--- src/rtl/dcu_txn_trk.sv ---
// Load-transaction tracker: pairs DCU load returns with their issuing addresses per source
// and raises sticky protocol errors. Issue counters are built only when DCU_TRK_STATS_EN is defined.
module dcu_txn_trk #(
  parameter int DEPTH   = 4,
  parameter int TIMEOUT = 256
) (
  input  logic        clk,
  input  logic        reset_l,
  input  logic [7:0]  iu_inst_c,
  input  logic [3:0]  smu_inst_c,
  input  logic [31:0] dcu_addr_c,
  input  logic [31:0] dcu_data,
  input  logic        iu_data_vld,
  input  logic        smu_data_vld,
  output logic        trk_iu_vld,
  output logic        trk_smu_vld,
  output logic [31:0] trk_iu_addr,
  output logic [31:0] trk_smu_addr,
  output logic [31:0] trk_data,
  output logic [4:0]  trk_iu_outst,
  output logic [4:0]  trk_smu_outst,
  output logic [3:0]  trk_err,
  output logic [31:0] trk_ld_cnt,
  output logic [31:0] trk_st_cnt
);

  localparam int         PW   = (DEPTH > 1) ? $clog2(DEPTH) : 1;
  localparam logic [4:0] FULL = 5'(DEPTH);
  localparam logic [15:0] TO  = 16'(TIMEOUT);

  // Index 0 is the IU source, index 1 the SMU source.
  logic [31:0]   mem_q [2][DEPTH];
  logic [PW-1:0] wp_q [2], wp_d [2];
  logic [PW-1:0] rp_q [2], rp_d [2];
  logic [4:0]    cnt_q [2], cnt_d [2];
  logic [15:0]   age_q [2], age_d [2];
  logic [31:0]   head [2];
  logic [1:0]    push, vld, pop, orphan, ovf, wr_en, tmo;

  logic [1:0]    vld_q;
  logic [31:0]   iu_addr_q, smu_addr_q, data_q;
  logic [3:0]    err_q;

  always_comb begin
    push   = {smu_inst_c[0], iu_inst_c[2]};
    vld    = {smu_data_vld, iu_data_vld};
    pop    = '0;
    orphan = '0;
    ovf    = '0;
    wr_en  = '0;
    tmo    = '0;
    for (int s = 0; s < 2; s++) begin
      // Occupancy is judged before this cycle's push, so a return never pairs with a same-cycle push.
      pop[s]    = vld[s] && (cnt_q[s] != 5'd0);
      orphan[s] = vld[s] && (cnt_q[s] == 5'd0);
      ovf[s]    = push[s] && (cnt_q[s] == FULL) && !pop[s];
      wr_en[s]  = push[s] && !ovf[s];
      head[s]   = mem_q[s][rp_q[s]];
      wp_d[s]   = wr_en[s] ? wp_q[s] + PW'(1) : wp_q[s];
      rp_d[s]   = pop[s]   ? rp_q[s] + PW'(1) : rp_q[s];
      cnt_d[s]  = cnt_q[s] + {4'd0, wr_en[s]} - {4'd0, pop[s]};
      if (pop[s] || (cnt_q[s] == 5'd0))
        age_d[s] = 16'd0;
      else if (age_q[s] != 16'hFFFF)
        age_d[s] = age_q[s] + 16'd1;
      else
        age_d[s] = age_q[s];
      tmo[s] = (age_d[s] == TO);
    end
  end

  // FIFO storage carries no reset; a full-FIFO push+pop overwrites the slot being read, which is safe
  // because the head is captured on the same edge.
  always_ff @(posedge clk) begin
    for (int s = 0; s < 2; s++)
      if (wr_en[s]) mem_q[s][wp_q[s]] <= dcu_addr_c;
  end

  always_ff @(posedge clk or negedge reset_l) begin
    if (!reset_l) begin
      for (int s = 0; s < 2; s++) begin
        wp_q[s]  <= '0;
        rp_q[s]  <= '0;
        cnt_q[s] <= '0;
        age_q[s] <= '0;
      end
      vld_q      <= '0;
      iu_addr_q  <= '0;
      smu_addr_q <= '0;
      data_q     <= '0;
      err_q      <= '0;
    end else begin
      for (int s = 0; s < 2; s++) begin
        wp_q[s]  <= wp_d[s];
        rp_q[s]  <= rp_d[s];
        cnt_q[s] <= cnt_d[s];
        age_q[s] <= age_d[s];
      end
      vld_q <= pop;
      if (pop[0]) iu_addr_q  <= head[0];
      if (pop[1]) smu_addr_q <= head[1];
      if (|pop)   data_q     <= dcu_data;
      err_q <= err_q | {|tmo, vld[0] & vld[1], |orphan, |ovf};
    end
  end

  assign trk_iu_vld    = vld_q[0];
  assign trk_smu_vld   = vld_q[1];
  assign trk_iu_addr   = iu_addr_q;
  assign trk_smu_addr  = smu_addr_q;
  assign trk_data      = data_q;
  assign trk_iu_outst  = cnt_q[0];
  assign trk_smu_outst = cnt_q[1];
  assign trk_err       = err_q;

`ifdef DCU_TRK_STATS_EN
  logic [31:0] ld_cnt_q, st_cnt_d, ld_cnt_d, st_cnt_q;

  function automatic logic [31:0] sat_add(input logic [31:0] a, input logic [1:0] inc);
    logic [32:0] sum;
    sum = {1'b0, a} + 33'(inc);
    return sum[32] ? 32'hFFFF_FFFF : sum[31:0];
  endfunction

  always_comb begin
    ld_cnt_d = sat_add(ld_cnt_q, {1'b0, iu_inst_c[2]} + {1'b0, smu_inst_c[0]});
    st_cnt_d = sat_add(st_cnt_q, {1'b0, iu_inst_c[3]} + {1'b0, smu_inst_c[1]});
  end

  always_ff @(posedge clk or negedge reset_l) begin
    if (!reset_l) begin
      ld_cnt_q <= '0;
      st_cnt_q <= '0;
    end else begin
      ld_cnt_q <= ld_cnt_d;
      st_cnt_q <= st_cnt_d;
    end
  end

  assign trk_ld_cnt = ld_cnt_q;
  assign trk_st_cnt = st_cnt_q;

  logic unused_cmd_bits;
  assign unused_cmd_bits = ^{iu_inst_c[7:4], iu_inst_c[1:0], smu_inst_c[3:2]};
`else
  assign trk_ld_cnt = 32'd0;
  assign trk_st_cnt = 32'd0;

  logic unused_cmd_bits;
  assign unused_cmd_bits = ^{iu_inst_c[7:3], iu_inst_c[1:0], smu_inst_c[3:1]};
`endif

endmodule

--- config.mk ---
export PLATFORM = ihp-sg13g2
export DESIGN_NAME = dcu_txn_trk
export DESIGN_NICKNAME = d
export VERILOG_FILES = /design/src/rtl/dcu_txn_trk.sv
export SDC_FILE = /design/constraint.sdc
export NUM_CORES = 1
export LEC_CHECK = 0
export BUFFER_PORTS_ARGS = -buffer_cell sg13g2_buf_2
export CORE_ASPECT_RATIO = 0.7
export CORE_MARGIN = 25
export CORE_UTILIZATION = 47
export DETAILED_ROUTE_END_ITERATION = 6
export GPL_ROUTABILITY_DRIVEN = 0
export PLACE_DENSITY = 0.68
export SYNTH_ARGS = -nofsm -noshare
export SYNTH_HDL_FRONTEND = slang
export SYNTH_SLANG_ARGS = --single-unit
--- constraint.sdc ---
create_clock -name clk -period 2.7 [get_ports clk]
set_clock_uncertainty 0.05 [all_clocks]
set_input_delay 0.135 -clock clk [delete_from_list [all_inputs] [get_ports clk]]
set_output_delay 0.135 -clock clk [all_outputs]
set_load 0.05 [all_outputs]
==> impl_metrics.ini, run 1 <==
[power]
netSwitchingFraction_pct = 23.7
cellPowerDensity_nw_per_um2 = 628
power_switching_uw = 5850
max-vdd-ir-drop_v = 0.00878
clkPwrFrac_pct = 21.3
intPower_uw = 18900
p_leak_uw = 2.17
seqPwrFrac_pct = 52.2
power_frac_comb_pct = 26.5

[sta]
rsz0062_at_grt = no
finalCriticalPeriod_ns = 1.90
holdWs_ns = 0.0590
timing.setup.tns_ns = 0
final_max_slew_viol_count = 0
setup_viol = 0
slew_headroom_pct = 74.6
period_share_pct = 70.2
max_freq_mhz = 527
setup_ws_ns = 0.804
drv_fanout = 0
worstMarginPinSlew_ns = 0.636
hold_viol = 0

[logic_synthesis]
synth.distinct_cells = 35
yosys_warnings = 1
syn_inst = 1230
synth_comb_area_leader = multiplexers
yosys_register_bits = 408
ys.flop_type = dfrbpq_1
seq_area_frac_synth_pct = 60.8
synth-compound-area-share_pct = 1.63
syn_area_per_cell_um2 = 26.7
yosys.area_share.simple_pct = 3.41
synthXorXnorAreaFrac_pct = 1.50
synth.cell_area_um2 = 32900
synth_mux_area_share_pct = 27.0

[floorplanning]
die-area_um2 = 99300
die_x_um = 366
ioPinCount = 256
taps = 0
initial_core_util_pct = 47.5
rows = 58
die_h_um = 271
design.core.area_um2 = 69100

[worst_setup_path]
reg2reg_from = trk_smu_outst[3]
worstSetupStartpoint = trk_smu_outst[3]
cp-start-kind = flop
arrival_ns = 2.01
endpoint_kind = flop
cp_max_fo = 6
worstPathRequired_ns = 2.81
critPathKind = flop to flop

[min_path]
worstHoldStart = dcu_addr_c[12]
hold_path.class = input pin to flop

[clocking]
insertion_delay_ns = 0.28
cts_root_buf = buf_16
htreeDepth = 3
cts.sinks = 408
cts_tree = built
path_clk_slew_ns = 0.03
cts_max_path_buffers = 3
cts_resized = 0
numCtsBuffers = 60

[place]
dp_hpwl_um = 44500
pre_cts_ws_ns = 0.830
port_buffers = 181

[layout]
antennaDiodeCount = 0
fin_util_pct = 56.9
area_growth_pct = 19.7
drive_above_1_share_pct = 15.1
final_nets = 1826

[grt]
grt_pass1_vias = 11401
grt_max_degree = 9
track_usage_pct = 7.65
grt_use_metal3_pct = 12.2
grt_busiest_layer = Metal2
grt.metal2_usage_pct = 19.1
grt_pass1_wl_um = 87900
grt-ovfl-total = 0
grt_antenna_before_repair = 0
use_metal4_pct = 0

[route]
wl_per_cell_um = 33.8
vias = 10197
viasPerCell = 5.83
drt_iter0_drc = 457
firstDrtPassIters = 4
wl_um = 59000
drc = 0
postRouteAntennaNets = 0

[flow_run]
drv_cap = 0

[run_status]
status = finished, final reports clean
[cell usage in the layout (no fill, tap or decap), drive strengths merged]
cell type	Yosys	routed
o21ai	10	10
and3	3	3
nor2b	4	4
nor3	11	11
nand2	17	17
and2	5	5
xor2	12	12
a22oi	4	4
dfrbpq	408	408
and4	5	5
mux2	354	354
nor2	19	19
buf	185	352
tiehi	1	256
nand3b	3	3
nand2b	4	4
nor4	7	7
or2	5	5
inv	12	12
mux4	64	64
nand3	15	15
nand4	14	14
a21o	6	6
dlygate4sd3	0	34
or4	1	1
xnor2	22	22
or3	2	2
a21oi	36	36
tielo	1	64
[routing by layer]
layer	wire, um	part of all wire, %	vias to the layer above
Metal1	-	-	5432
Metal3	24900	42	55
Metal4	305	0.52	0
Metal2	33900	57	4710
Metal5	0	0	-
[worst paths after layout]
check,end,cells after the start,slack [ns]
min in group asynchronous,age_q[19],2,0.21
max in group asynchronous,trk_iu_addr[7],5,1.72
max reg2reg,mem_q[0][180],7,0.80
min,mem_q[0][204],2,0.06
max,mem_q[0][180],7,0.80
min reg2reg,trk_err[2],1,0.23
[synth_stat cells (6+ instances only)]
| cell | count | area, um^2 |
|---|---|---|
| dfrbpq_1 | 408 | 20000 |
| mux2_1 | 354 | 6420 |
| buf_1 | 130 | 943 |
| mux4_1 | 64 | 2440 |
| a21oi_1 | 36 | 327 |
| buf_2 | 25 | 227 |
| xnor2_1 | 22 | 319 |
| buf_8 | 19 | 448 |
| nor2_1 | 18 | 131 |
| nand2_1 | 16 | 116 |
| nand3_1 | 15 | 136 |
| nand4_1 | 14 | 152 |
| inv_1 | 12 | 65.3 |
| xor2_1 | 12 | 174 |
| buf_4 | 11 | 160 |
| o21ai_1 | 10 | 90.7 |
| nor3_1 | 9 | 81.6 |
| a21o_1 | 6 | 76.2 |
[registers in the layout, summed over array words and instances, names as in the netlist]
name	count
trk_iu_outst	5
trk_iu_addr	32
trk_smu_addr	32
trk_data	32
vld_q	2
trk_smu_outst	5
age_q	32
rp_q	4
trk_err	4
wp_q	4
mem_q	256
[stage by stage]
stage / cell area [um^2] / total power [uW] / cells
after floorplan: 35200 / 17900 / 1548
after global placement: 35800 / 19400 / 1650
after detailed placement: 35800 / 19600 / 1650
after CTS: 39300 / 24900 / 1748
after global routing: 39300 / 25700 / 1749
final: 39300 / 24700 / 1749
[final cells by class]
cell class / count / area [um^2]
clock buffers: 65 / 2950
fillers: 3363 / 29800
inverters: 12 / 65.3
multi-input cells: 623 / 11000
flip-flops and latches: 408 / 20000
tie cells: 320 / 2320
repair buffers: 321 / 3000
[repair_timing]
item                                   4_1_cts  5_1_grt
setup buffers                                0        0
hold buffers                                33        1
endpoints found under the hold margin       33        1
[critical path, cell delays in order, from the launching register on]
cell	delay, ns
dfrbpq_1	0.23
or3_1	0.22
nor3_1	0.24
nor2_2	0.14
nand3b_1	0.23
buf_1	0.23
buf_1	0.23
mux2_1	0.20
[cell families (layout without fill, tap and decap cells)]
family                 after synthesis  after routing
XOR/XNOR                            34             34
other                                2            320
AO/OA/AOI/OAI                       56             56
AND/OR/NAND/NOR                    115            115
multiplexers                       418            418
flip-flops                         408            408
buffers and inverters              197            398
[power by group through the flow]
stage	logic [uW]	registers, uW	clock network [uW]
after floorplan	4330	13600	0
after detailed placement	6590	13000	0
after global routing	7050	13200	5520
after CTS	6670	12900	5310
after global placement	6510	12900	0
final	6550	12900	5260
Power figures use the tool's default switching activity.
==> run 2: changes to the inputs <==
--- a/config.mk
+++ b/config.mk
@@ -5,6 +5,7 @@
 export SDC_FILE = /design/constraint.sdc
 export NUM_CORES = 1
 export LEC_CHECK = 0
+export ABC_AREA = 1
 export BUFFER_PORTS_ARGS = -buffer_cell sg13g2_buf_2
 export CORE_ASPECT_RATIO = 0.7
 export CORE_MARGIN = 25
==> constraint.sdc (replaced) <==
create_clock -name clk -period 1.95 [get_ports clk]
set_clock_uncertainty 0.05 [all_clocks]
set_input_delay 0.0975 -clock clk [delete_from_list [all_inputs] [get_ports clk]]
set_output_delay 0.0975 -clock clk [all_outputs]
set_load 0.05 [all_outputs]
==> run 2 against run 1 <==
Compared with the run above: sequential share of layout area decreased by 2.1 points; routed wire length increased by 10%; first-iteration DRC count increased by 15%; maximum frequency increased by 1.5%; sequential power increased by 33%; clock power increased by 39%; cell count increased by 45%; register-to-register slack got worse by 0.72 ns; setup slack got worse by 0.72 ns; worst hold slack improved by 0.013 ns; core utilization increased by 2.3 points; critical path type unchanged; largest cell class unchanged.
==> impl_metrics.ini, run 2 <==
[flow_run]
drv_cap = 0

[route]
firstDrtPassIters = 5
metal4WireLength_um = 908
wl_per_cell_um = 25.6
viasPerCell = 5.51
wl_um = 65000
drc = 0
drt_iter0_drc = 524
vias = 13984
wl_metal2_um = 36800
postRouteAntennaNets = 0
metal3_length_um = 27300

[layout]
multi_input_area_um2 = 10900
largest_register_ffs = 256
final_nets = 2613
regArea_um2 = 20000
antennaDiodeCount = 0
drive_above_1_share_pct = 12.2
num-fill-cells = 3585
area_growth_pct = 24.0
fin_util_pct = 59.2
final_cell_mix = o21ai_1 (462), dfrbpq_1 (408), nand2_1 (304)
final_common_cell = o21ai_1

[worst_setup_path]
slowest_stage = nand4_1
path_delay_family = simple AND/OR/NAND/NOR gates
arrival_ns = 1.98
critPathKind = flop to flop
cp-start-kind = flop
endpoint_kind = flop
cp_max_fo = 8
critPathMaxStageDelay_ns = 0.22
r2r_setup_slack_ns = 0.08
worstPathRequired_ns = 2.06
crit_chain = nand2_2, nor3_2, nand4_1, nor3_2, nand4_1, nor3_2, nand3_1, buf_4, nand2_1, nand2_1, nand2_1, nor2b_1, nand3_1, nand3_1
path_buf_inv = 1

[floorplanning]
die_h_um = 272
ioPinCount = 256
rows = 58
design.core.area_um2 = 69400
die-area_um2 = 99900
taps = 0
initial_core_util_pct = 47.7
die_x_um = 367

[sta]
hold_viol = 0
setup_viol = 0
slew_headroom_pct = 84.1
holdWs_ns = 0.0725
final_max_slew_viol_count = 0
max_freq_mhz = 535
rsz0062_at_grt = yes
period_share_pct = 95.8
finalCriticalPeriod_ns = 1.87
worstMarginPinSlew_ns = 0.398
timing.setup.tns_ns = 0
drv_fanout = 0

[grt]
track_usage_pct = 8.25
grt_pass1_vias = 14458
grt_max_degree = 9
grt-ovfl-total = 0
grt_pass1_wl_um = 99400
grt_antenna_before_repair = 0

[logic_synthesis]
synth.distinct_cells = 26
yosys_register_bits = 408
ys.flop_type = dfrbpq_1
yosysMostFrequentCell = o21ai_1
yosysTopAreaCell = dfrbpq_1
synth.top_cell.area_share_pct = 60.4
synthTopCellsByArea = dfrbpq_1 (60%), o21ai_1 (13%), nand2_1 (6.7%)
syn_inst = 1904
synth.cell_area_um2 = 33100
synthTopCellsByCount = o21ai_1 (462), dfrbpq_1 (408), nand2_1 (305)
yosys_warnings = 1
syn_area_per_cell_um2 = 17.4
seq_area_frac_synth_pct = 60.4

[clocking]
cts.sinks = 408
cts_tree = built
cts_max_path_buffers = 3
numCtsBuffers = 60
insertion_delay_ns = 0.28
path_clk_slew_ns = 0.02
htreeDepth = 3
cts_root_buf = buf_16

[place]
dp_hpwl_um = 49600
port_buffers = 181

[run_status]
status = finished, final reports clean

[power]
cellPowerDensity_nw_per_um2 = 805
max-vdd-ir-drop_v = 0.0143
p_leak_uw = 2.04

[min_path]
hold_path.class = input pin to flop
==> run 2: changes by cell type after synthesis, sizes merged, moves of 8 or more <==
cell / previous run / this run
a21oi: 36 / 87
mux2: 354 / 96
inv: 12 / 159
xnor2: 22 / 30
nand2: 17 / 309
mux4: 64 / 0
o21ai: 10 / 462
nor2: 19 / 102
==> run 2: cell families (layout without fill, tap and decap cells) <==
family | count (synthesis) | after routing | share of synthesized area, %
AO/OA/AOI/OAI | 552 | 552 | 15.2
AND/OR/NAND/NOR | 465 | 465 | 10.8
flip-flops | 408 | 408 | 60.4
buffers and inverters | 342 | 656 | 6.68
multiplexers | 96 | 96 | 5.26
XOR/XNOR | 39 | 39 | 1.71
other | 2 | 320 | 0.0438
==> run 2: what timing repair did <==
action                                  CTS  global route
hold buffers                             36             0
hold endpoints to repair                 35             0
endpoints found under the setup margin    1            29
pin swaps                                 0             5
resized for setup                         1             9
setup buffers                             0             2
==> run 2: path summary, 6_finish.rpt <==
path	startpoint	to	depth (start not counted)
max	age_q[16]	trk_err[3]	14
min	smu_inst_c[0]	trk_smu_outst[0]	4
max reg2reg	age_q[16]	trk_err[3]	14
min reg2reg	rp_q[3]	rp_q[3]	1
max in group asynchronous	reset_l	age_q[7]	4
min in group asynchronous	reset_l	trk_iu_addr[11]	1
==> run 2: per-layer routing <==
metal | track usage (%) | share of wire [%]
Metal2 | 20.9 | 57
Metal3 | 13.0 | 42
Metal4 | 0.0214 | 1.4
Metal5 | 0 | 0
==> run 2: report_power, final <==
part           internal, uW  switching, uW  total [uW]
logic                  3030           5520        8550
registers             16000           1190       17200
clock network          4840           2450        7290
==> run 2: cell type report <==
| class | count | area share [%] |
|---|---|---|
| flip-flops and latches | 408 | 48.7 |
| multi-input cells | 1152 | 26.6 |
| repair buffers | 432 | 9.76 |
| clock buffers | 65 | 7.18 |
| tie cells | 320 | 5.66 |
| inverters | 159 | 2.11 |
==> run 2: metrics by stage <==
| step | total power (uW) | cells | cell area, um^2 | setup slack, ns |
|---|---|---|---|---|
| 6_report | 33000 | 2536 | 41100 | 0.0819 |
| 5_1_grt | 34600 | 2536 | 41100 | -0.103 |
| 4_1_cts | 33200 | 2534 | 41000 | 0.0285 |
| 3_5_place_dp | 25800 | 2433 | 37500 | 0.0144 |
| 3_3_place_gp | 25500 | 2433 | 37500 | 0.106 |
| 2_1_floorplan | 22900 | 2222 | 35400 | 0.0910 |
==> run 2: worst register-to-register path: cells and delay by family, from the launching register on <==
family | cells | stage delay, ns
buffers and inverters | 1 | 0.12
flip-flops | 1 | 0.21
AND/OR/NAND/NOR | 13 | 1.36
==> run 3: changes to the inputs <==
--- a/config.mk
+++ b/config.mk
@@ -13,6 +13,7 @@
 export DETAILED_ROUTE_END_ITERATION = 6
 export GPL_ROUTABILITY_DRIVEN = 0
 export PLACE_DENSITY = 0.68
+export REMOVE_ABC_BUFFERS = 1
 export SYNTH_ARGS = -nofsm -noshare
 export SYNTH_HDL_FRONTEND = slang
 export SYNTH_SLANG_ARGS = --single-unit
==> run 3 against run 2 <==
Compared with the run above: sequential cell count did not move; setup slack improved by 0.044 ns; via count rose by 1.5%; critical endpoint unchanged; non-clock buffer count rose by 27; critical path type unchanged; maximum frequency rose by 2.4%; register-to-register slack improved by 0.04 ns; routed wire length rose by 2.5%; largest cell class unchanged; power rose by 0.67%; worst hold slack improved by 0.0057 ns; core utilization rose by 0.46 points.
==> impl_metrics.ini, run 3 (same netlist as run 2, synthesis figures left out) <==
[sta]
slew_headroom_pct = 83.0
rsz0062_at_grt = yes
max_freq_mhz = 548
drv_fanout = 0
finalCriticalPeriod_ns = 1.82
period_share_pct = 93.5
hold_viol = 0
timing.setup.tns_ns = 0
holdWs_ns = 0.0782
final_max_slew_viol_count = 0
worstMarginPinSlew_ns = 0.427
setup_viol = 0

[floorplanning]
die_x_um = 367
rows = 58
taps = 0
die-area_um2 = 99900
ioPinCount = 256
initial_core_util_pct = 47.7
design.core.area_um2 = 69400
die_h_um = 272

[route]
wl_per_cell_um = 26.0
drt_iter0_drc = 632
viasPerCell = 5.54
postRouteAntennaNets = 0
vias = 14187
firstDrtPassIters = 5
drc = 0
wl_um = 66600

[grt]
grt_antenna_before_repair = 0
track_usage_pct = 8.44
grt_pass1_vias = 14659
grt_pass1_wl_um = 101000
grt-ovfl-total = 0
grt_max_degree = 9

[place]
place_area_um2 = 37700
port_buffers = 181
dp_hpwl_um = 50900

[worst_setup_path]
slowest_stage = dfrbpq_2
cp-start-kind = flop
cp_max_fo = 8
critPathKind = flop to flop
worstPathRequired_ns = 2.06
critPathMaxStageDelay_ns = 0.20
arrival_ns = 1.93
path_buf_inv = 1
endpoint_kind = flop
path_delay_family = simple AND/OR/NAND/NOR gates
crit_chain = nand2_2, nor3_2, nand4_1, nor3_2, nand4_1, nor3_2, nand3_1, buf_4, nand2_1, nand2_1, nor2b_1, nand3_1, nand3_1

[power]
max-vdd-ir-drop_v = 0.0143
cellPowerDensity_nw_per_um2 = 804
p_leak_uw = 2.01

[layout]
final_nets = 2640
area_growth_pct = 25.0
num-fill-cells = 3620
largest_register_ffs = 256
final_common_cell = o21ai_1
drive_above_1_share_pct = 12.8
antennaDiodeCount = 0
multi_input_area_um2 = 10900
regArea_um2 = 20000
final_cell_mix = o21ai_1 (462), dfrbpq_1 (404), nand2_1 (300)
stdcell_area_um2 = 41400

[clocking]
cts.sinks = 408
cts_tree = built
insertion_delay_ns = 0.28
path_clk_slew_ns = 0.02
cts_max_path_buffers = 3
htreeDepth = 3
numCtsBuffers = 60
cts_root_buf = buf_16

[run_status]
status = finished, final reports clean

[min_path]
hold_path.class = input pin to flop

[flow_run]
drv_cap = 0
==> run 3: cell types whose count changed in the layout (fill, tap and decap cells not counted), sizes merged <==
cell,previous run,this run
buf,461,488
==> run 3: layout make-up <==
type / count / area share, %
Tie cell: 320 / 5.61
Inverter: 159 / 2.09
Clock buffer: 65 / 7.13
Timing Repair Buffer: 459 / 10.5
Multi-Input combinational cell: 1152 / 26.4
Sequential cell: 408 / 48.3
==> run 3: report_power, final <==
part	internal, uW	total (uW)	switching [uW]
Combinational	3160	8780	5620
Clock	4840	7290	2450
Sequential	16000	17200	1180
Total	24000	33300	9250
==> run 3: path summary, 6_finish.rpt <==
| path | startpoint | end | slack, ns | cells past startpoint |
|---|---|---|---|---|
| worst max-delay path | age_q[16] | trk_err[3] | 0.13 | 13 |
| max in group asynchronous | reset_l | trk_data[7] | 1.19 | 4 |
| worst min register to register | rp_q[3] | rp_q[3] | 0.23 | 1 |
| worst max register to register | age_q[16] | trk_err[3] | 0.13 | 13 |
| min in group asynchronous | reset_l | vld_q[1] | 0.22 | 2 |
| worst min-delay path | smu_inst_c[0] | trk_smu_outst[1] | 0.08 | 4 |
==> run 3: what timing repair did <==
item                                    CTS  global route
endpoints found under the hold margin    37             0
cloned                                    0             0
resized for setup                         3            12
endpoints found under the setup margin    1             4
pin swaps                                 3            18
setup buffers                             1            15
hold buffers                             36             0
==> run 3: worst min-delay path, cell delays in order <==
cell    delay, ns
buf_2        0.06
nor2_1       0.07
xor2_1       0.10
xor2_1       0.06
==> run 3: layer usage <==
metal,global-route usage (%),wire length (um)
Metal5,0,4
Metal4,0,912
Metal3,13.1,27600
Metal2,21.6,38100
==> run 3: stage by stage <==
| stage | instances | power, uW | util, % | worst slack [ns] |
|---|---|---|---|---|
| floorplan | 2039 | 22900 | - | -0.933 |
| global placement | 2446 | 25700 | 54.3 | 0.104 |
| detailed placement | 2446 | 26000 | 54.3 | -0.0591 |
| CTS | 2548 | 33400 | 59.4 | 0.0525 |
| global route | 2563 | 34900 | 59.7 | -0.0655 |
| finish | 2563 | 33300 | 59.7 | 0.126 |
